`src/rtl/xadc_drp_sampler_if.sv`:
```
// Signal bundle between the XADC DRP sampler, the XADC DRP port and the downstream consumer.
interface xadc_drp_sampler_if;
   logic        enable;
   logic        eoc;
   logic        drdy;
   logic [15:0] do_in;
   logic        den;
   logic        dwe;
   logic [6:0]  daddr;
   logic [11:0] sample;
   logic        sample_valid;
   logic        sample_ready;
   logic        err_timeout;
   logic        overrun;
   logic        clr_err;

   modport master (
      input  enable, eoc, drdy, do_in, sample_ready, clr_err,
      output den, dwe, daddr, sample, sample_valid, err_timeout, overrun
   );

   modport slave (
      output enable, eoc, drdy, do_in, sample_ready, clr_err,
      input  den, dwe, daddr, sample, sample_valid, err_timeout, overrun
   );
endinterface

```
`src/rtl/xadc_drp_sampler.sv`:
```
// XADC DRP read sequencer with a 2^AVG_LOG2 decimating averager and a valid/ready sample output.
// Define XADC_SAMPLER_TIMEOUT_EN to build the DRP read timeout (err_timeout is tied 0 otherwise).
module xadc_drp_sampler #(
   parameter logic [6:0] DADDR    = 7'h12,
   parameter int         AVG_LOG2 = 2,
   parameter int         TIMEOUT  = 255
) (
   input  logic               clk,
   input  logic               rst_n,
   input  logic               i_srst,
   xadc_drp_sampler_if.master bus
);
   localparam int ACC_W = 12 + AVG_LOG2;
   localparam int CNT_W = (AVG_LOG2 == 0) ? 1 : AVG_LOG2;
   localparam logic [CNT_W-1:0] CNT_LAST = CNT_W'((1 << AVG_LOG2) - 1);

   typedef enum logic [1:0] {
      S_IDLE      = 2'd0,
      S_WAIT_EOC  = 2'd1,
      S_READ      = 2'd2,
      S_WAIT_DRDY = 2'd3
   } state_t;

   state_t           r_state;
   state_t           w_state_nxt;
   logic [ACC_W-1:0] r_acc;
   logic [ACC_W-1:0] w_sum;
   logic [CNT_W-1:0] r_cnt;
   logic [11:0]      r_sample;
   logic [11:0]      w_avg;
   logic             r_sample_valid;
   logic             r_den;
   logic             r_overrun;
   logic             w_capture;
   logic             w_done;
   logic             w_timeout;
   logic             w_ovr_set;
   logic [3:0]       w_unused_nib;

   assign w_unused_nib = bus.do_in[3:0];
   assign w_sum        = r_acc + ACC_W'(bus.do_in[15:4]);
   assign w_avg        = 12'(w_sum >> AVG_LOG2);
   assign w_done       = w_capture && (r_cnt == CNT_LAST);
   assign w_ovr_set    = w_done && r_sample_valid && !bus.sample_ready;

`ifdef XADC_SAMPLER_TIMEOUT_EN
   localparam logic [7:0] TMO_LAST = 8'(TIMEOUT - 1);
   logic [7:0] r_tmo_cnt;
   logic       r_err_timeout;

   // Cycles spent in WAIT_DRDY for the current read; restarts with every DRP read
   always_ff @(posedge clk or negedge rst_n) begin
      if (!rst_n) begin
         r_tmo_cnt <= 8'd0;
      end else if (i_srst || (r_state == S_READ)) begin
         r_tmo_cnt <= 8'd0;
      end else if (r_state == S_WAIT_DRDY) begin
         r_tmo_cnt <= r_tmo_cnt + 8'd1;
      end else begin
         r_tmo_cnt <= r_tmo_cnt;
      end
   end

   // drdy in the final counted cycle still completes the read
   assign w_timeout = (r_state == S_WAIT_DRDY) && !bus.drdy && (r_tmo_cnt == TMO_LAST);

   // Sticky timeout flag; a new timeout outranks a simultaneous clear
   always_ff @(posedge clk or negedge rst_n) begin
      if (!rst_n) begin
         r_err_timeout <= 1'b0;
      end else if (i_srst) begin
         r_err_timeout <= 1'b0;
      end else if (w_timeout) begin
         r_err_timeout <= 1'b1;
      end else if (bus.clr_err) begin
         r_err_timeout <= 1'b0;
      end else begin
         r_err_timeout <= r_err_timeout;
      end
   end

   assign bus.err_timeout = r_err_timeout;
`else
   logic [7:0] w_unused_tmo;
   assign w_unused_tmo    = 8'(TIMEOUT);
   assign w_timeout       = 1'b0;
   assign bus.err_timeout = 1'b0;
`endif

   // State register
   always_ff @(posedge clk or negedge rst_n) begin
      if (!rst_n) begin
         r_state <= S_IDLE;
      end else if (i_srst) begin
         r_state <= S_IDLE;
      end else begin
         r_state <= w_state_nxt;
      end
   end

   // Next-state logic; a read in flight always finishes before enable is honoured
   always_comb begin
      w_state_nxt = r_state;
      w_capture   = 1'b0;
      case (r_state)
         S_IDLE: begin
            if (bus.enable) begin
               w_state_nxt = S_WAIT_EOC;
            end else begin
               w_state_nxt = S_IDLE;
            end
         end
         S_WAIT_EOC: begin
            if (!bus.enable) begin
               w_state_nxt = S_IDLE;
            end else if (bus.eoc) begin
               w_state_nxt = S_READ;
            end else begin
               w_state_nxt = S_WAIT_EOC;
            end
         end
         S_READ: begin
            w_state_nxt = S_WAIT_DRDY;
         end
         S_WAIT_DRDY: begin
            if (bus.drdy) begin
               w_capture   = 1'b1;
               w_state_nxt = bus.enable ? S_WAIT_EOC : S_IDLE;
            end else if (w_timeout) begin
               w_state_nxt = bus.enable ? S_WAIT_EOC : S_IDLE;
            end else begin
               w_state_nxt = S_WAIT_DRDY;
            end
         end
         default: begin
            w_state_nxt = S_IDLE;
         end
      endcase
   end

   // DRP enable is high exactly in the READ cycle
   always_ff @(posedge clk or negedge rst_n) begin
      if (!rst_n) begin
         r_den <= 1'b0;
      end else if (i_srst) begin
         r_den <= 1'b0;
      end else begin
         r_den <= (w_state_nxt == S_READ);
      end
   end

   // Accumulator; IDLE discards any partial average
   always_ff @(posedge clk or negedge rst_n) begin
      if (!rst_n) begin
         r_acc <= '0;
         r_cnt <= '0;
      end else if (i_srst || (r_state == S_IDLE) || w_done) begin
         r_acc <= '0;
         r_cnt <= '0;
      end else if (w_capture) begin
         r_acc <= w_sum;
         r_cnt <= r_cnt + CNT_W'(1);
      end else begin
         r_acc <= r_acc;
         r_cnt <= r_cnt;
      end
   end

   // Output sample: load on completion unless a held sample is not being accepted
   always_ff @(posedge clk or negedge rst_n) begin
      if (!rst_n) begin
         r_sample       <= 12'd0;
         r_sample_valid <= 1'b0;
      end else if (i_srst) begin
         r_sample       <= 12'd0;
         r_sample_valid <= 1'b0;
      end else if (w_done && (!r_sample_valid || bus.sample_ready)) begin
         r_sample       <= w_avg;
         r_sample_valid <= 1'b1;
      end else if (!w_done && r_sample_valid && bus.sample_ready) begin
         r_sample       <= r_sample;
         r_sample_valid <= 1'b0;
      end else begin
         r_sample       <= r_sample;
         r_sample_valid <= r_sample_valid;
      end
   end

   // Sticky overrun flag for dropped averages
   always_ff @(posedge clk or negedge rst_n) begin
      if (!rst_n) begin
         r_overrun <= 1'b0;
      end else if (i_srst) begin
         r_overrun <= 1'b0;
      end else if (w_ovr_set) begin
         r_overrun <= 1'b1;
      end else if (bus.clr_err) begin
         r_overrun <= 1'b0;
      end else begin
         r_overrun <= r_overrun;
      end
   end

   assign bus.den          = r_den;
   assign bus.dwe          = 1'b0;
   assign bus.daddr        = DADDR;
   assign bus.sample       = r_sample;
   assign bus.sample_valid = r_sample_valid;
   assign bus.overrun      = r_overrun;
endmodule

```
`src/flat_wrapper.sv`:
```
// flat-port wrapper written by rule: the top's interface ports become plain ports
module xadc_drp_sampler_flat 
#(
   parameter logic [6:0] DADDR    = 7'h12,
   parameter int         AVG_LOG2 = 2,
   parameter int         TIMEOUT  = 255
)
  (clk, rst_n, i_srst, bus_enable, bus_eoc, bus_drdy, bus_do_in, bus_sample_ready, bus_clr_err, bus_den, bus_dwe, bus_daddr, bus_sample, bus_sample_valid, bus_err_timeout, bus_overrun);
  xadc_drp_sampler_if bus_i ();
  input  logic clk;
  input  logic rst_n;
  input  logic i_srst;
  input wire logic [$bits(bus_i.enable)-1:0] bus_enable;
  input wire logic [$bits(bus_i.eoc)-1:0] bus_eoc;
  input wire logic [$bits(bus_i.drdy)-1:0] bus_drdy;
  input wire logic [$bits(bus_i.do_in)-1:0] bus_do_in;
  input wire logic [$bits(bus_i.sample_ready)-1:0] bus_sample_ready;
  input wire logic [$bits(bus_i.clr_err)-1:0] bus_clr_err;
  output wire logic [$bits(bus_i.den)-1:0] bus_den;
  output wire logic [$bits(bus_i.dwe)-1:0] bus_dwe;
  output wire logic [$bits(bus_i.daddr)-1:0] bus_daddr;
  output wire logic [$bits(bus_i.sample)-1:0] bus_sample;
  output wire logic [$bits(bus_i.sample_valid)-1:0] bus_sample_valid;
  output wire logic [$bits(bus_i.err_timeout)-1:0] bus_err_timeout;
  output wire logic [$bits(bus_i.overrun)-1:0] bus_overrun;
  assign bus_i.enable = bus_enable;
  assign bus_i.eoc = bus_eoc;
  assign bus_i.drdy = bus_drdy;
  assign bus_i.do_in = bus_do_in;
  assign bus_i.sample_ready = bus_sample_ready;
  assign bus_i.clr_err = bus_clr_err;
  assign bus_den = bus_i.den;
  assign bus_dwe = bus_i.dwe;
  assign bus_daddr = bus_i.daddr;
  assign bus_sample = bus_i.sample;
  assign bus_sample_valid = bus_i.sample_valid;
  assign bus_err_timeout = bus_i.err_timeout;
  assign bus_overrun = bus_i.overrun;
  xadc_drp_sampler #(.DADDR(DADDR), .AVG_LOG2(AVG_LOG2), .TIMEOUT(TIMEOUT)) u_core (.clk(clk), .rst_n(rst_n), .i_srst(i_srst), .bus(bus_i));
endmodule
```
`config.mk`:
```
export PLATFORM = ihp-sg13g2
export DESIGN_NAME = xadc_drp_sampler_flat
export DESIGN_NICKNAME = d
export VERILOG_FILES = /design/src/rtl/xadc_drp_sampler_if.sv /design/src/rtl/xadc_drp_sampler.sv /design/src/flat_wrapper.sv
export SDC_FILE = /design/constraint.sdc
export NUM_CORES = 1
export LEC_CHECK = 0
export BUFFER_PORTS_ARGS = -buffer_cell sg13g2_buf_4
export CAP_MARGIN = 10
export CORE_MARGIN = 18
export CORE_UTILIZATION = 50
export CTS_CLUSTER_DIAMETER = 150
export DETAILED_ROUTE_END_ITERATION = 10
export PLACE_DENSITY_LB_ADDON = 0.15
export SLEW_MARGIN = 40
export SYNTH_ARGS = -nofsm -noshare
export SYNTH_HDL_FRONTEND = slang
export SYNTH_SLANG_ARGS = --single-unit
```
`constraint.sdc`:
```
create_clock -name clk -period 4.4 [get_ports clk]
set_clock_uncertainty 0.1 [all_clocks]
set_input_delay 0.44 -clock clk [delete_from_list [all_inputs] [get_ports clk]]
set_output_delay 0.44 -clock clk [all_outputs]
set_load 0.01 [all_outputs]
```
Yosys cells after proc, flatten, opt, wreduce, memory -nomap -nowiden --
Cells that the tools add are included.
Operators by class: reductions and logical operators 17, $add $sub $neg 2, eq/ne operators 5, mux-type cells 21
Operators by type and width (number):
- two-way mux 14 bit | 2
- two-way mux 12 bit | 2
- adder 14 x 12 -> 14 bit | 1
- two-way mux 2 bit | 6
- two-way mux 1 bit | 10
- == test 2 bit, second input constant | 4
- one-hot mux 2 bit (4 select lines) | 1
- logical AND 1 bit | 6
- nonzero test 3 bit | 2
- nonzero test 2 bit | 2
- logical NOT 1 bit | 3
- logical OR 1 bit | 3
- adder 2 x 1 -> 2 bit, second input constant | 1
- == test 2 x 1 -> 1 bit, second input constant | 1
- logical NOT 2 bit | 1
Word-level totals: input bits 24, logic and storage cells 52, output and inout port bits 24, bits in registers 33

Logic depth before layout (Yosys ltp) --
Gate-level depths: netlist of run 1.
depth in word-level cells 9, depth in mapped cells 10, gate-level depth less buffers 10

Worst setup path before layout of run 1 --
No wires, ideal clock.
kind input to register, start point in bus_do_in[8], end point reg u_core.r_acc[11], stages 10, arrival 1757 ps, path slack 2419 ps, path buffers 0, cell sequence o21ai_1 > a221oi_1 > a21oi_1 > o21ai_1 > a221oi_1 > o21ai_1 > nand2b_2 > a21o_1 > and4_1 > or4_1
On the way: cells in the longest elaborated chain, start to end 3
Ends and longest elaborated chain:
- start: declaration | line flat_wrapper.sv:16 | input wire logic [$bits(bus_i.do_in)-1:0] bus_do_in;
- adder 14 x 12 -> 14 bit | line xadc_drp_sampler.sv:41 | assign w_sum = r_acc + ACC_W'(bus.do_in[15:4]);
- two-way mux 14 bit | line xadc_drp_sampler.sv:160 | end else if (w_capture) begin
- two-way mux 14 bit | line xadc_drp_sampler.sv:157 | end else if (i_srst || (r_state == S_IDLE) || w_done) begin
- end signal: assignment | line xadc_drp_sampler.sv:161 | r_acc <= w_sum;
- end signal: assignment | line xadc_drp_sampler.sv:164 | r_acc <= r_acc;
- end: declaration | line xadc_drp_sampler.sv:26 | logic [ACC_W-1:0] r_acc;
No other way between the ends. The select of a mux whose other input is x is not followed. A chain may end at the register's enable or synchronous reset.

Final worst setup path of run 1 --
start point in bus_do_in[8], end point reg u_core.r_sample[11] (netlist: u_core.bus.sample[11])
On the way: cells in the longest elaborated chain, start to end 3
Ends and longest elaborated chain:
- adder 14 x 12 -> 14 bit | line xadc_drp_sampler.sv:41
- two-way mux 12 bit | line xadc_drp_sampler.sv:177 | end else if (w_done && (!r_sample_valid || bus.sample_ready)) begin
- two-way mux 12 bit | line xadc_drp_sampler.sv:174 | end else if (i_srst) begin
- end signal: assignment | line xadc_drp_sampler.sv:178 | r_sample <= w_avg;
- end signal: assignment | line xadc_drp_sampler.sv:181 | r_sample <= r_sample;
- end signal: assignment | line xadc_drp_sampler.sv:184 | r_sample <= r_sample;
- end: declaration | line xadc_drp_sampler.sv:29 | logic [11:0] r_sample;
No other way between the ends. The select of a mux whose other input is x is not followed.

==> summary.txt, run 1 <==
Detailed routing
  • Vias after detailed routing: 1830
  • Remaining number of nets flagged by the antenna check after routing: 0
  • Total DRC errors in the routed layout: 0
  • Iteration-0 DRC count of the detailed router: 107
  • Average wire length per cell after detail routing: 21.96 um
  • Router iterations before antenna repair: 4
  • Via count normalized by instance count: 5.922
  • Total routed wirelength: 6.786 mm

Critical path
  • Crit path launch: bus_do_in[8]
  • Critical Path End Type: flip-flop
  • CP Data Required Time: 4.39 ns
  • Maximum fanout along the worst path: 5
  • Worst r2r src: u_core.r_acc[4]
  • Type of element launching the critical path: primary input
  • Number of cell instances on the worst register-to-register path: 10
  • Kind of critical path: primary input to flip-flop
  • Worst reg2reg setup slack: 2.36 ns
  • Worst reg2reg endpoint: u_core.bus.sample[11]
  • CP Data Arrival Time: 2.05 ns
  • Worst Setup EP: u_core.bus.sample[11]

Timing
  • Setup tns final: 0 ns
  • Final Cycle Share: 46.82%
  • Pins over their fanout limit: 0
  • Final hold viol count: 0
  • Total count of max-transition violations in the final report: 0
  • Final setup violating endpoints: 0
  • Slew Limit Headroom: 81.21%
  • Maximum frequency from static timing analysis: 485.4 MHz
  • Setup repair after global routing missed its margin: false
  • Crit path time final: 2.060 ns
  • Transition time at the pin with the least slew margin: 0.4712 ns
  • Minimum hold slack: 0.1925 ns

Floorplanning
  • Number of well taps: 0
  • Row Count: 22
  • Die boundary width: 122.1 um
  • Initial standard-cell utilization of the core: 52.22%
  • Number of primary I/O pins: 48
  • Placeable core region: 7105 um2
  • Full die area: 14920 um2
  • Die Ht: 122.1 um

Synth
  • Area share of the largest cell type after synthesis: 43.57%
  • Library cell occupying the most area in the post-synthesis netlist: sg13g2_dfrbpq_1
  • Library cell with the highest instance count after synthesis: sg13g2_dfrbpq_1
  • Area contributors post-synth: sg13g2_dfrbpq_1 (44%), sg13g2_o21ai_1 (6.6%), sg13g2_a21oi_1 (5.9%)
  • Synthesized netlist cell count: 257
  • Post-synthesis area per instance: 14.44 um2
  • Commonest register cell after synthesis: sg13g2_dfrbpq_1
  • Sequential cell area fraction in the yosys report: 43.57%
  • Syn. warnings: 1
  • Commonest cells in the synthesized netlist: sg13g2_dfrbpq_1 (33), sg13g2_nand2_1 (29), sg13g2_o21ai_1 (27)
  • Flip-flop and latch count after synthesis: 33
  • Combined area of all synthesized cells: 3710 um2
  • Number of distinct library cell variants in the gate-level netlist after synthesis: 30

Job
  • Max-cap viol count: 0

Global routing
  • Pin count of the biggest net entering global routing: 9
  • Number of global-route vias before repair: 1902
  • Global route overflow: 0
  • Global routing usage summed across all routing layers: 6.741%
  • Global-route wire length before repair: 11.05 mm
  • Initial antenna violation count: 0

Clocking
  • CTS tree: done
  • Number of setup buffers added after CTS: 0
  • Post-CTS Hold Fix Bufs: 0
  • Max Root-Sink Buffers: 2
  • Reg clk slew, reported paths: 0.04 ns
  • CTS sink cnt: 33
  • Count of cells resized by post-cts repair: 0
  • Clock Root Buffer: sg13g2_buf_4
  • TritonCTS buffer count: 9
  • H-tree Lvls: 3
  • Clock latency reported for the late side of the worst-skew pair: 0.22 ns

Placement
  • Number of port buffers: 34
  • Final Wtd Congestion: 0.4854
  • Half-perimeter wire length after placement: 5.366 mm
  • Placed instance count: 293

Pwr
  • Overall power: 0.6000 mW
  • Power per standard cell area: 136.8 nW/um2
  • Fraction of power spent switching nets: 16.08%
  • Relative contribution of sequential cells to total power: 68.0%
  • Gate power share: 6.6%
  • IR Drop Worst-Case VDD: 1.085 mV
  • Leak pwr: 190.2 nW
  • Clock network fraction of total power: 25.4%
  • Switching Power: 0.09648 mW
  • Internal Power: 0.5033 mW

Worst hold path
  • Class of the tightest hold or removal check: flip-flop to flip-flop

Cells and area
  • Net total in the final layout: 328
  • Area growth from synthesis to final layout: 18.24%
  • Filler instances: 393
  • Number of inserted diodes: 0
  • Share of post-route cells with drive strength above 1: 14.89%
  • Number of standard cells in the final layout excluding fillers: 309

Outcome
  • Outcome: finished clean
-- cell families (layout without fill, tap and decap cells) --
group	after synthesis	after routing	synth area share, %
other	2	9	0.3912
flip-flops	33	33	43.57
AO/OA/AOI/OAI	66	66	17.60
AND/OR/NAND/NOR	101	101	24.11
buffers and inverters	33	78	5.624
multiplexers	1	1	0.4890
XOR/XNOR	21	21	8.215
-- power by group through the flow --
stage	Clock, mW	Combinational, mW	Sequential, mW
after floorplan	0	0.0196	0.413
after global placement	0	0.0382	0.413
after detailed placement	0	0.0390	0.413
after CTS	0.157	0.0390	0.408
after global routing	0.170	0.0436	0.408
final	0.153	0.0393	0.408
-- worst min-delay path by stage --
stage / cells after the start / slack (ns) / startpoint / end
after global routing: 2 / 0.21 / u_core.r_cnt[1] / u_core.r_cnt[1]
after floorplan: 2 / 0.16 / u_core.r_cnt[1] / u_core.r_cnt[1]
after detailed placement: 2 / 0.18 / u_core.r_cnt[1] / u_core.r_cnt[1]
after global placement: 2 / 0.17 / u_core.r_cnt[1] / u_core.r_cnt[1]
final: 2 / 0.19 / u_core.r_cnt[1] / u_core.r_cnt[1]
after CTS: 2 / 0.19 / u_core.r_cnt[1] / u_core.r_cnt[1]
-- metrics by stage --
step                      setup WS, ns  area [um2]  utilization (%)
final                            2.340        4387            61.75
after global placement           2.151        4218            59.37
after floorplan                  2.419        3761                -
after CTS                        2.379        4387            61.75
after global routing             2.126        4387            61.75
after detailed placement         2.143        4218            59.37
-- final cells by class --
class / count / area (um2) / area share, %
inverter: 17 / 92.53 / 2.109
clock inverter: 7 / 38.10 / 0.8685
tie: 9 / 65.32 / 1.489
multi-input combinational: 189 / 1871 / 42.64
clock buffer: 9 / 130.6 / 2.978
sequential: 33 / 1617 / 36.85
timing repair buffer: 45 / 573.4 / 13.07
-- sequential cells by signal, indices dropped and copies added (netlist names) --
name,flops
u_core.r_acc,14
u_core.bus.sample,12
u_core.bus.sample_valid,1
u_core.bus.overrun,1
u_core.bus.den,1
u_core.r_state,2
u_core.r_cnt,2
-- routing by layer --
layer	vias to the layer above	wire, um	share of wire (%)	GRT usage (%)
Metal1	986	-	-	-
Metal2	810	3459	51	16.45
Metal3	34	3194	47	11.02
Metal4	0	132	1.9	0.1280
Metal5	-	0	0	0
-- critical path: stages --
cell             delay (ns)
sg13g2_buf_4           0.08
sg13g2_o21ai_1         0.07
sg13g2_a221oi_1        0.28
sg13g2_a21oi_1         0.13
sg13g2_o21ai_1         0.16
sg13g2_a221oi_1        0.17
sg13g2_o21ai_1         0.19
sg13g2_a21o_1          0.19
sg13g2_o21ai_1         0.12
sg13g2_xor2_1          0.13
sg13g2_o21ai_1         0.09
-- placed cells by master, fill, tap and decap left out, types with 2 or more instances in the layout --
master,netlist,layout
sg13g2_a22oi_1,3,3
sg13g2_nor3_1,9,9
sg13g2_buf_1,16,11
sg13g2_xor2_1,7,7
sg13g2_or4_1,3,3
sg13g2_nand2_1,29,29
sg13g2_buf_4,0,43
sg13g2_dfrbpq_1,33,33
sg13g2_nand2b_1,5,5
sg13g2_a21o_1,9,9
sg13g2_and3_1,2,2
sg13g2_xnor2_1,14,14
sg13g2_a221oi_1,2,2
sg13g2_and4_1,2,2
sg13g2_inv_1,17,24
sg13g2_or3_1,5,5
sg13g2_o21ai_1,27,27
sg13g2_nand3_1,9,9
sg13g2_tielo,1,7
sg13g2_nor2_1,21,21
sg13g2_nand4_1,2,2
sg13g2_or2_1,4,4
sg13g2_and2_1,4,4
sg13g2_nor4_1,3,3
sg13g2_a21oi_1,24,24
sg13g2_tiehi,1,2
Power figures use the tool's default switching activity.
==> inputs of run 2 (changes only) <==
Settings changed: ABC_AREA from default to 1, CORE_UTILIZATION 50 to 49.
Clock period 4.4 ns to 1.75 ns, I/O delays scaled along.
==> summary.txt, run 2 <==
Cells and area
  • Area of all sequential standard cells: 1620 um2 (was 1617 um2)
  • Footprint of the multi-input gates: 1437 um2 (was 1871 um2)
  • Commonest cells after routing, fill and taps aside: sg13g2_nand2_1 (59), sg13g2_buf_4 (43), sg13g2_inv_1 (40), sg13g2_dfrbpq_1 (31), sg13g2_o21ai_1 (21) (was sg13g2_buf_4 (43), sg13g2_dfrbpq_1 (33), sg13g2_nand2_1 (29), sg13g2_o21ai_1 (27))
  • Share of post-route cells with drive strength above 1: 21.24% (was 14.89%)
  • Register with the highest flop count: u_core.r_acc (unchanged)
  • Area growth from synthesis to final layout: 24.19% (was 18.24%)
  • Net total in the final layout: 325 (was 328)
  • Most frequent standard cell in the layout excluding fill and tap cells: sg13g2_nand2_1 (was sg13g2_buf_4)
  • Number of standard cells in the final layout excluding fillers: 306 (was 309)
  • Final design utilization: 63.32% (was 61.75%)
  • Number of flip-flops in the largest register: 14 (unchanged)
  • Filler instances: 354 (was 393)
  • Number of inserted diodes: 0 (unchanged)

Floorplanning
  • Number of primary I/O pins: 48 (unchanged)
  • Die boundary width: 118.3 um (was 122.1 um)
  • Die Ht: 118.3 um (was 122.1 um)
  • Row Count: 21 (was 22)
  • Number of well taps: 0 (unchanged)
  • Initial standard-cell utilization of the core: 50.99% (was 52.22%)
  • Full die area: 14000 um2 (was 14920 um2)
  • Placeable core region: 6516 um2 (was 7105 um2)

Critical path
  • Critical Path End Type: flip-flop (unchanged)
  • Kind of critical path: flip-flop to flip-flop (was primary input to flip-flop)
  • Sequence of cells on the critical path: nand2_2 > o21ai_1 > nand2_1 > nand2_2 > nand2_2 > nand2_2 > nand2_2 > nand2_2 > nand2_2 > nand3_1 > nand3_1 > nand3_1 > nand3_1 > nand2b_2 > nand3b_1 > nand3_1 > nand2_1 (was buf_4 > o21ai_1 > a221oi_1 > a21oi_1 > o21ai_1 > a221oi_1 > o21ai_1 > a21o_1 > o21ai_1 > xor2_1 > o21ai_1)
  • Type of element launching the critical path: flip-flop (was primary input)
  • Top cell family by delay on the critical path: simple AND/OR/NAND/NOR gates (was compound AO/OA/AOI/OAI gates)
  • Maximum fanout along the worst path: 3 (was 5)
  • CP Data Required Time: 1.76 ns (was 4.39 ns)
  • Peak per-stage delay on the critical path: 0.19 ns (was 0.28 ns)
  • Critical path's slowest cell: sg13g2_dfrbpq_2 (was sg13g2_a221oi_1)
  • CP Buf/Inv Count: 0 (was 1)
  • CP Data Arrival Time: 1.65 ns (was 2.05 ns)
  • Worst reg2reg endpoint: u_core.r_acc[11] (was u_core.bus.sample[11])
  • Worst r2r src: u_core.r_acc[0] (was u_core.r_acc[4])
  • Most used cell along the critical path: sg13g2_nand2_2 (was sg13g2_o21ai_1)
  • Number of cell instances on the worst register-to-register path: 17 (was 10)
  • Worst reg2reg setup slack: 0.11 ns (was 2.36 ns)

Pwr
  • IR Drop Worst-Case VDD: 6.434 mV (was 1.085 mV)
  • Leak pwr: 172.1 nW (was 190.2 nW)
  • Overall power: 1.516 mW (was 0.6000 mW)
  • Power per standard cell area: 367.3 nW/um2 (was 136.8 nW/um2)

Clocking
  • Clock Root Buffer: sg13g2_buf_4 (unchanged)
  • Max Root-Sink Buffers: 2 (unchanged)
  • CTS tree: done (unchanged)
  • TritonCTS buffer count: 9 (unchanged)
  • H-tree Lvls: 3 (unchanged)
  • Reg clk slew, reported paths: 0.04 ns (about the same)
  • Clock latency reported for the late side of the worst-skew pair: 0.22 ns (about the same)
  • CTS sink cnt: 33 (unchanged)

Synth
  • Synthesized netlist cell count: 240 (was 257)
  • Dominant combinational cell family by area after synthesis: simple AND/OR/NAND/NOR gates (unchanged)
  • Area contributors post-synth: sg13g2_dfrbpq_1 (49%), sg13g2_nand2_1 (14%), sg13g2_o21ai_1 (5.7%) (was sg13g2_dfrbpq_1 (44%), sg13g2_o21ai_1 (6.6%), sg13g2_a21oi_1 (5.9%))
  • Library cell with the highest instance count after synthesis: sg13g2_nand2_1 (was sg13g2_dfrbpq_1)
  • Commonest register cell after synthesis: sg13g2_dfrbpq_1 (unchanged)
  • Simple logic cell fraction of the synthesized area: 28.95% (was 24.11%)
  • Number of distinct library cell variants in the gate-level netlist after synthesis: 19 (was 30)
  • Library cell occupying the most area in the post-synthesis netlist: sg13g2_dfrbpq_1 (unchanged)
  • Syn. warnings: 1 (unchanged)
  • Sequential cell area fraction in the yosys report: 48.66% (was 43.57%)
  • Share of the synthesized area in compound gates (AO/OA/AOI/OAI): 8.192% (was 17.60%)
  • Commonest cells in the synthesized netlist: sg13g2_nand2_1 (62), sg13g2_dfrbpq_1 (33), sg13g2_inv_1 (33) (was sg13g2_dfrbpq_1 (33), sg13g2_nand2_1 (29), sg13g2_o21ai_1 (27))
  • Area share of the largest cell type after synthesis: 48.66% (was 43.57%)
  • XOR/XNOR Fraction of Synth Area: 5.680% (was 8.215%)
  • Combined area of all synthesized cells: 3322 um2 (was 3710 um2)
  • Mux contribution to synthesized area: 0% (was 0.4890%)
  • Post-synthesis area per instance: 13.84 um2 (was 14.44 um2)
  • Flip-flop and latch count after synthesis: 33 (unchanged)

Worst hold path
  • Worst hold path endpoint: u_core.bus.den (was u_core.r_cnt[1])
  • Hold path startpoint: bus_enable (was u_core.r_cnt[1])
  • Class of the tightest hold or removal check: primary input to flip-flop (was flip-flop to flip-flop)
  • Instance count along the most critical hold path: 3 (was 2)

Detailed routing
  • Remaining number of nets flagged by the antenna check after routing: 0 (unchanged)
  • Total DRC errors in the routed layout: 0 (unchanged)
  • Vias after detailed routing: 1557 (was 1830)
  • Average wire length per cell after detail routing: 19.26 um (was 21.96 um)
  • Total routed wirelength: 5.895 mm (was 6.786 mm)
  • Router iterations before antenna repair: 4 (unchanged)
  • Iteration-0 DRC count of the detailed router: 35 (was 107)
  • Via count normalized by instance count: 5.088 (was 5.922)

Timing
  • Final setup violating endpoints: 0 (unchanged)
  • Setup repair after global routing missed its margin: true (was false)
  • Final hold viol count: 0 (unchanged)
  • Maximum frequency from static timing analysis: 608.9 MHz
  • Transition time at the pin with the least slew margin: 0.2423 ns (was 0.4712 ns)
  • Slew Limit Headroom: 90.33% (was 81.21%)
  • Final worst-path setup slack: 0.1077 ns (was 2.340 ns)
  • Final Cycle Share: 93.85%
  • Pins over their fanout limit: 0 (unchanged)
  • Crit path time final: 1.642 ns
  • Total count of max-transition violations in the final report: 0 (unchanged)

Placement
  • Worst slack at placement: 0.02492 ns (was 2.143 ns)
  • Final Wtd Congestion: 0.4955 (was 0.4854)
  • Number of port buffers: 34 (unchanged)
  • Placed instance count: 280 (was 293)
  • Half-perimeter wire length after placement: 4.630 mm (was 5.366 mm)

Global routing
  • Initial antenna violation count: 0 (unchanged)
  • Global routing usage summed across all routing layers: 6.381% (was 6.741%)
  • Pin count of the biggest net entering global routing: 9 (unchanged)
  • Global route overflow: 0 (unchanged)
  • Global-route wire length before repair: 9.741 mm (was 11.05 mm)
  • Number of global-route vias before repair: 1696 (was 1902)

Outcome
  • Outcome: finished clean (unchanged)

Job
  • Max-cap viol count: 0 (unchanged)
run 2: changes by cell type after synthesis, sizes merged, moves of 8 or more:
cell / change
a21o: -9
a21oi: -16
inv: +16
nand2: +47
nor2: -8
nor3: -8
xnor2: -11
run 2: per-layer routing:
metal	vias up	track usage, %	wire [um]
Metal3	14	10.73	2609
Metal2	669	15.33	3241
Metal5	-	0	0
Metal4	0	0	44
Metal1	874	-	-
run 2: worst max-delay path by stage:
stage               slack, ns                    end  cells after the start            start
detailed placement       0.02       u_core.r_acc[12]                     21     bus_do_in[4]
finish                   0.11       u_core.r_acc[11]                     17  u_core.r_acc[0]
floorplan                0.26  u_core.bus.sample[11]                     20  u_core.r_acc[0]
global placement         0.05       u_core.r_acc[12]                     21     bus_do_in[4]
CTS                      0.06       u_core.r_acc[12]                     20  u_core.r_acc[0]
global route            -0.08       u_core.r_acc[11]                     17  u_core.r_acc[0]
run 2: tightest hold or removal path, cell delays in order:
cell and delay (ns):
sg13g2_buf_4 0.06, sg13g2_nand2_1 0.06, sg13g2_nor2_1 0.04
run 2: area by class of cell:
class | count | area share, %
clock inverters | 7 | 0.9235
clock buffers | 9 | 3.166
flip-flops and latches | 33 | 39.27
multi-input cells | 160 | 34.83
repair buffers | 55 | 15.88
tie cells | 9 | 1.583
inverters | 33 | 4.354
run 2: where the power goes:
group | total, mW | internal, mW | switching (mW)
clock network | 0.390 | 0.200 | 0.190
registers | 1.03 | 1.03 | 0.00394
logic | 0.0924 | 0.0413 | 0.0510
total | 1.52 | 1.27 | 0.245
run 2: what timing repair did:
item / CTS / global route
resized for setup: 0 / 6
setup endpoints to repair: 0 / 10
setup buffers: 0 / 9
hold buffers: 1 / 0
hold endpoints to repair: 2 / 0
run 2: cell families (layout without fill, tap and decap cells):
| family | count (synthesis) | count (layout) |
|---|---|---|
| compound gates | 30 | 30 |
| simple gates | 117 | 117 |
| xor+xnor | 13 | 13 |
| flops | 33 | 33 |
| buf+inv | 45 | 104 |
| other cells | 2 | 9 |
run 2: stage by stage:
step                cell area (um2)  hold WS, ns  TNS, ns
detailed placement             3857       0.1765        0
finish                         4126      0.04060        0
CTS                            4042      0.03098        0
global route                   4126      0.02111  -0.1804
floorplan                      3373       0.1277        0
global placement               3857       0.1750        0
==> inputs of run 3 (changes only) <==
Settings changed: CORE_ASPECT_RATIO from default to 0.9, MAX_ROUTING_LAYER from default to Metal4.
==> summary.txt, run 3 (same netlist as run 2, synthesis figures left out) <==
Outcome
  • Outcome: finished clean (unchanged)

Cells and area
  • Net total in the final layout: 325 (unchanged)
  • Filler instances: 361 (was 354)
  • Number of inserted diodes: 0 (unchanged)
  • Final design utilization: 63.17% (was 63.32%)
  • Summed area of non-filler cells in the final layout: 4126 um2 (unchanged)
  • Share of post-route cells with drive strength above 1: 21.24% (unchanged)
  • Area of all sequential standard cells: 1620 um2 (unchanged)
  • Most frequent standard cell in the layout excluding fill and tap cells: sg13g2_nand2_1 (unchanged)
  • Area growth from synthesis to final layout: 24.19% (unchanged)
  • Commonest cells after routing, fill and taps aside: sg13g2_nand2_1 (59), sg13g2_buf_4 (43), sg13g2_inv_1 (40), sg13g2_dfrbpq_1 (31), sg13g2_o21ai_1 (21) (unchanged)
  • Number of standard cells in the final layout excluding fillers: 306 (unchanged)
  • Register with the highest flop count: u_core.r_acc (unchanged)
  • Number of flip-flops in the largest register: 14 (unchanged)
  • Footprint of the multi-input gates: 1437 um2 (unchanged)

Timing
  • Setup repair after global routing missed its margin: true (unchanged)
  • Pins over their fanout limit: 0 (unchanged)
  • Total count of max-transition violations in the final report: 0 (unchanged)
  • Final Cycle Share: 94.58% (was 93.85%)
  • Transition time at the pin with the least slew margin: 0.2265 ns (was 0.2423 ns)
  • Minimum hold slack: 0.04025 ns (was 0.04060 ns)
  • Slew Limit Headroom: 90.97% (was 90.33%)
  • Maximum frequency from static timing analysis: 604.2 MHz (was 608.9 MHz)
  • Crit path time final: 1.655 ns (was 1.642 ns)
  • Final setup violating endpoints: 0 (unchanged)
  • Final worst-path setup slack: 0.09492 ns (was 0.1077 ns)
  • Setup tns final: 0 ns (unchanged)
  • Final hold viol count: 0 (unchanged)

Floorplanning
  • Placeable core region: 6532 um2 (was 6516 um2)
  • Initial standard-cell utilization of the core: 50.86% (was 50.99%)
  • Number of primary I/O pins: 48 (unchanged)
  • Number of well taps: 0 (unchanged)
  • Die boundary width: 122.8 um (was 118.3 um)
  • Row Count: 20 (was 21)
  • Full die area: 14010 um2 (was 14000 um2)
  • Die Ht: 114.1 um (was 118.3 um)

Worst hold path
  • Hold path startpoint: bus_enable (unchanged)
  • Class of the tightest hold or removal check: primary input to flip-flop (unchanged)
  • Worst hold path endpoint: u_core.bus.den (unchanged)
  • Instance count along the most critical hold path: 3 (unchanged)

Clocking
  • Clock latency reported for the late side of the worst-skew pair: 0.22 ns (about the same)
  • TritonCTS buffer count: 9 (unchanged)
  • CTS tree: done (unchanged)
  • CTS sink cnt: 33 (unchanged)
  • Clock Root Buffer: sg13g2_buf_4 (unchanged)
  • H-tree Lvls: 3 (unchanged)
  • Max Root-Sink Buffers: 2 (unchanged)
  • Reg clk slew, reported paths: 0.04 ns (about the same)

Pwr
  • Leak pwr: 171.7 nW (was 172.1 nW)
  • Power per standard cell area: 366.6 nW/um2 (was 367.3 nW/um2)
  • Overall power: 1.513 mW (was 1.516 mW)
  • IR Drop Worst-Case VDD: 3.091 mV (was 6.434 mV)
  • Internal Power: 1.270 mW (about the same)
  • Switching Power: 0.2429 mW (was 0.2450 mW)
  • Fraction of power spent switching nets: 16.06% (was 16.17%)
  • Gate power share: 6.1% (about the same)
  • Clock network fraction of total power: 25.7% (was 25.8%)
  • Relative contribution of sequential cells to total power: 68.3% (was 68.2%)

Critical path
  • Maximum fanout along the worst path: 3 (unchanged)
  • Number of cell instances on the worst register-to-register path: 17 (unchanged)
  • Critical Path End Type: flip-flop (unchanged)
  • Type of element launching the critical path: flip-flop (unchanged)
  • Worst reg2reg endpoint: u_core.bus.sample[9] (was u_core.r_acc[11])
  • CP Data Arrival Time: 1.67 ns (was 1.65 ns)
  • Worst reg2reg setup slack: 0.09 ns (was 0.11 ns)
  • Kind of critical path: flip-flop to flip-flop (unchanged)
  • Worst r2r src: u_core.r_acc[1] (was u_core.r_acc[0])
  • CP Data Required Time: 1.76 ns (about the same)

Global routing
  • Number of global-route vias before repair: 1629 (was 1696)
  • Pin count of the biggest net entering global routing: 9 (unchanged)
  • Global-route wire length before repair: 9.374 mm (was 9.741 mm)
  • Global route overflow: 0 (unchanged)
  • Global routing usage summed across all routing layers: 8.727% (was 6.381%)
  • Initial antenna violation count: 0 (unchanged)

Detailed routing
  • Average wire length per cell after detail routing: 19.11 um (was 19.26 um)
  • Router iterations before antenna repair: 4 (unchanged)
  • Total routed wirelength: 5.847 mm (was 5.895 mm)
  • Iteration-0 DRC count of the detailed router: 78 (was 35)
  • Vias after detailed routing: 1518 (was 1557)
  • Via count normalized by instance count: 4.961 (was 5.088)
  • Total DRC errors in the routed layout: 0 (unchanged)
  • Remaining number of nets flagged by the antenna check after routing: 0 (unchanged)

Job
  • Max-cap viol count: 0 (unchanged)

Placement
  • Area post-placement: 3843 um2 (was 3857 um2)
  • Final Wtd Congestion: 0.6220 (was 0.4955)
  • Worst slack at placement: 0.01358 ns (was 0.02492 ns)
  • Placed instance count: 278 (was 280)
  • Half-perimeter wire length after placement: 4.607 mm (was 4.630 mm)
  • Number of port buffers: 34 (unchanged)
run 3: critical path, cell delays in order, from the launching register on:
cell and delay (ns):
sg13g2_dfrbpq_2 0.20, sg13g2_nor2_2 0.04, sg13g2_o21ai_1 0.14, sg13g2_nand2_1 0.10
sg13g2_nand2_2 0.05, sg13g2_nand2_2 0.05, sg13g2_nand2_2 0.04, sg13g2_nand2_2 0.05
sg13g2_nand2_2 0.05, sg13g2_nand2_2 0.06, sg13g2_nand3_1 0.06, sg13g2_nand3_1 0.13
sg13g2_nand3_1 0.08, sg13g2_nand3_1 0.11, sg13g2_nand2b_2 0.06, sg13g2_nand3b_1 0.10
sg13g2_nand3_1 0.07, sg13g2_nand2_1 0.05
run 3: power by group through the flow:
stage               Sequential, mW  Clock [mW]  Combinational [mW]
finish                        1.03       0.388              0.0921
global route                  1.03       0.439               0.103
CTS                           1.03       0.398              0.0900
detailed placement            1.04           0              0.0882
global placement              1.04           0              0.0869
floorplan                     1.04           0              0.0447
run 3: per-layer routing:
metal   vias up  wire (um)  GRT usage [%]
Metal1      874          -              -
Metal2      634       3291          15.17
Metal3       10       2503          10.33
Metal4        0         53              0
Metal5        -          0              -
run 3: worst max path at each step:
| stage | start | to | slack, ns | cells past startpoint |
|---|---|---|---|---|
| floorplan | u_core.r_acc[0] | u_core.bus.sample[11] | 0.26 | 20 |
| global placement | bus_do_in[4] | u_core.r_acc[12] | 0.07 | 21 |
| detailed placement | bus_do_in[4] | u_core.bus.sample[9] | 0.01 | 19 |
| CTS | u_core.r_acc[0] | u_core.bus.sample[9] | 0.06 | 18 |
| global route | u_core.r_acc[1] | u_core.bus.sample[9] | -0.09 | 17 |
| finish | u_core.r_acc[1] | u_core.bus.sample[9] | 0.09 | 17 |
run 3: repair_timing:
action                                  in CTS  in global routing
resized for setup                            0                  6
hold buffers                                 1                  0
setup buffers                                0                 11
endpoints found under the hold margin        2                  0
endpoints found under the setup margin       0                 10
run 3: cell type report:
class	count	share of cell area, %
clock buffers	9	3.166
tie cells	9	1.583
clock inverters	7	0.9235
inverters	33	4.354
flip-flops and latches	33	39.27
repair buffers	55	15.88
multi-input cells	160	34.83
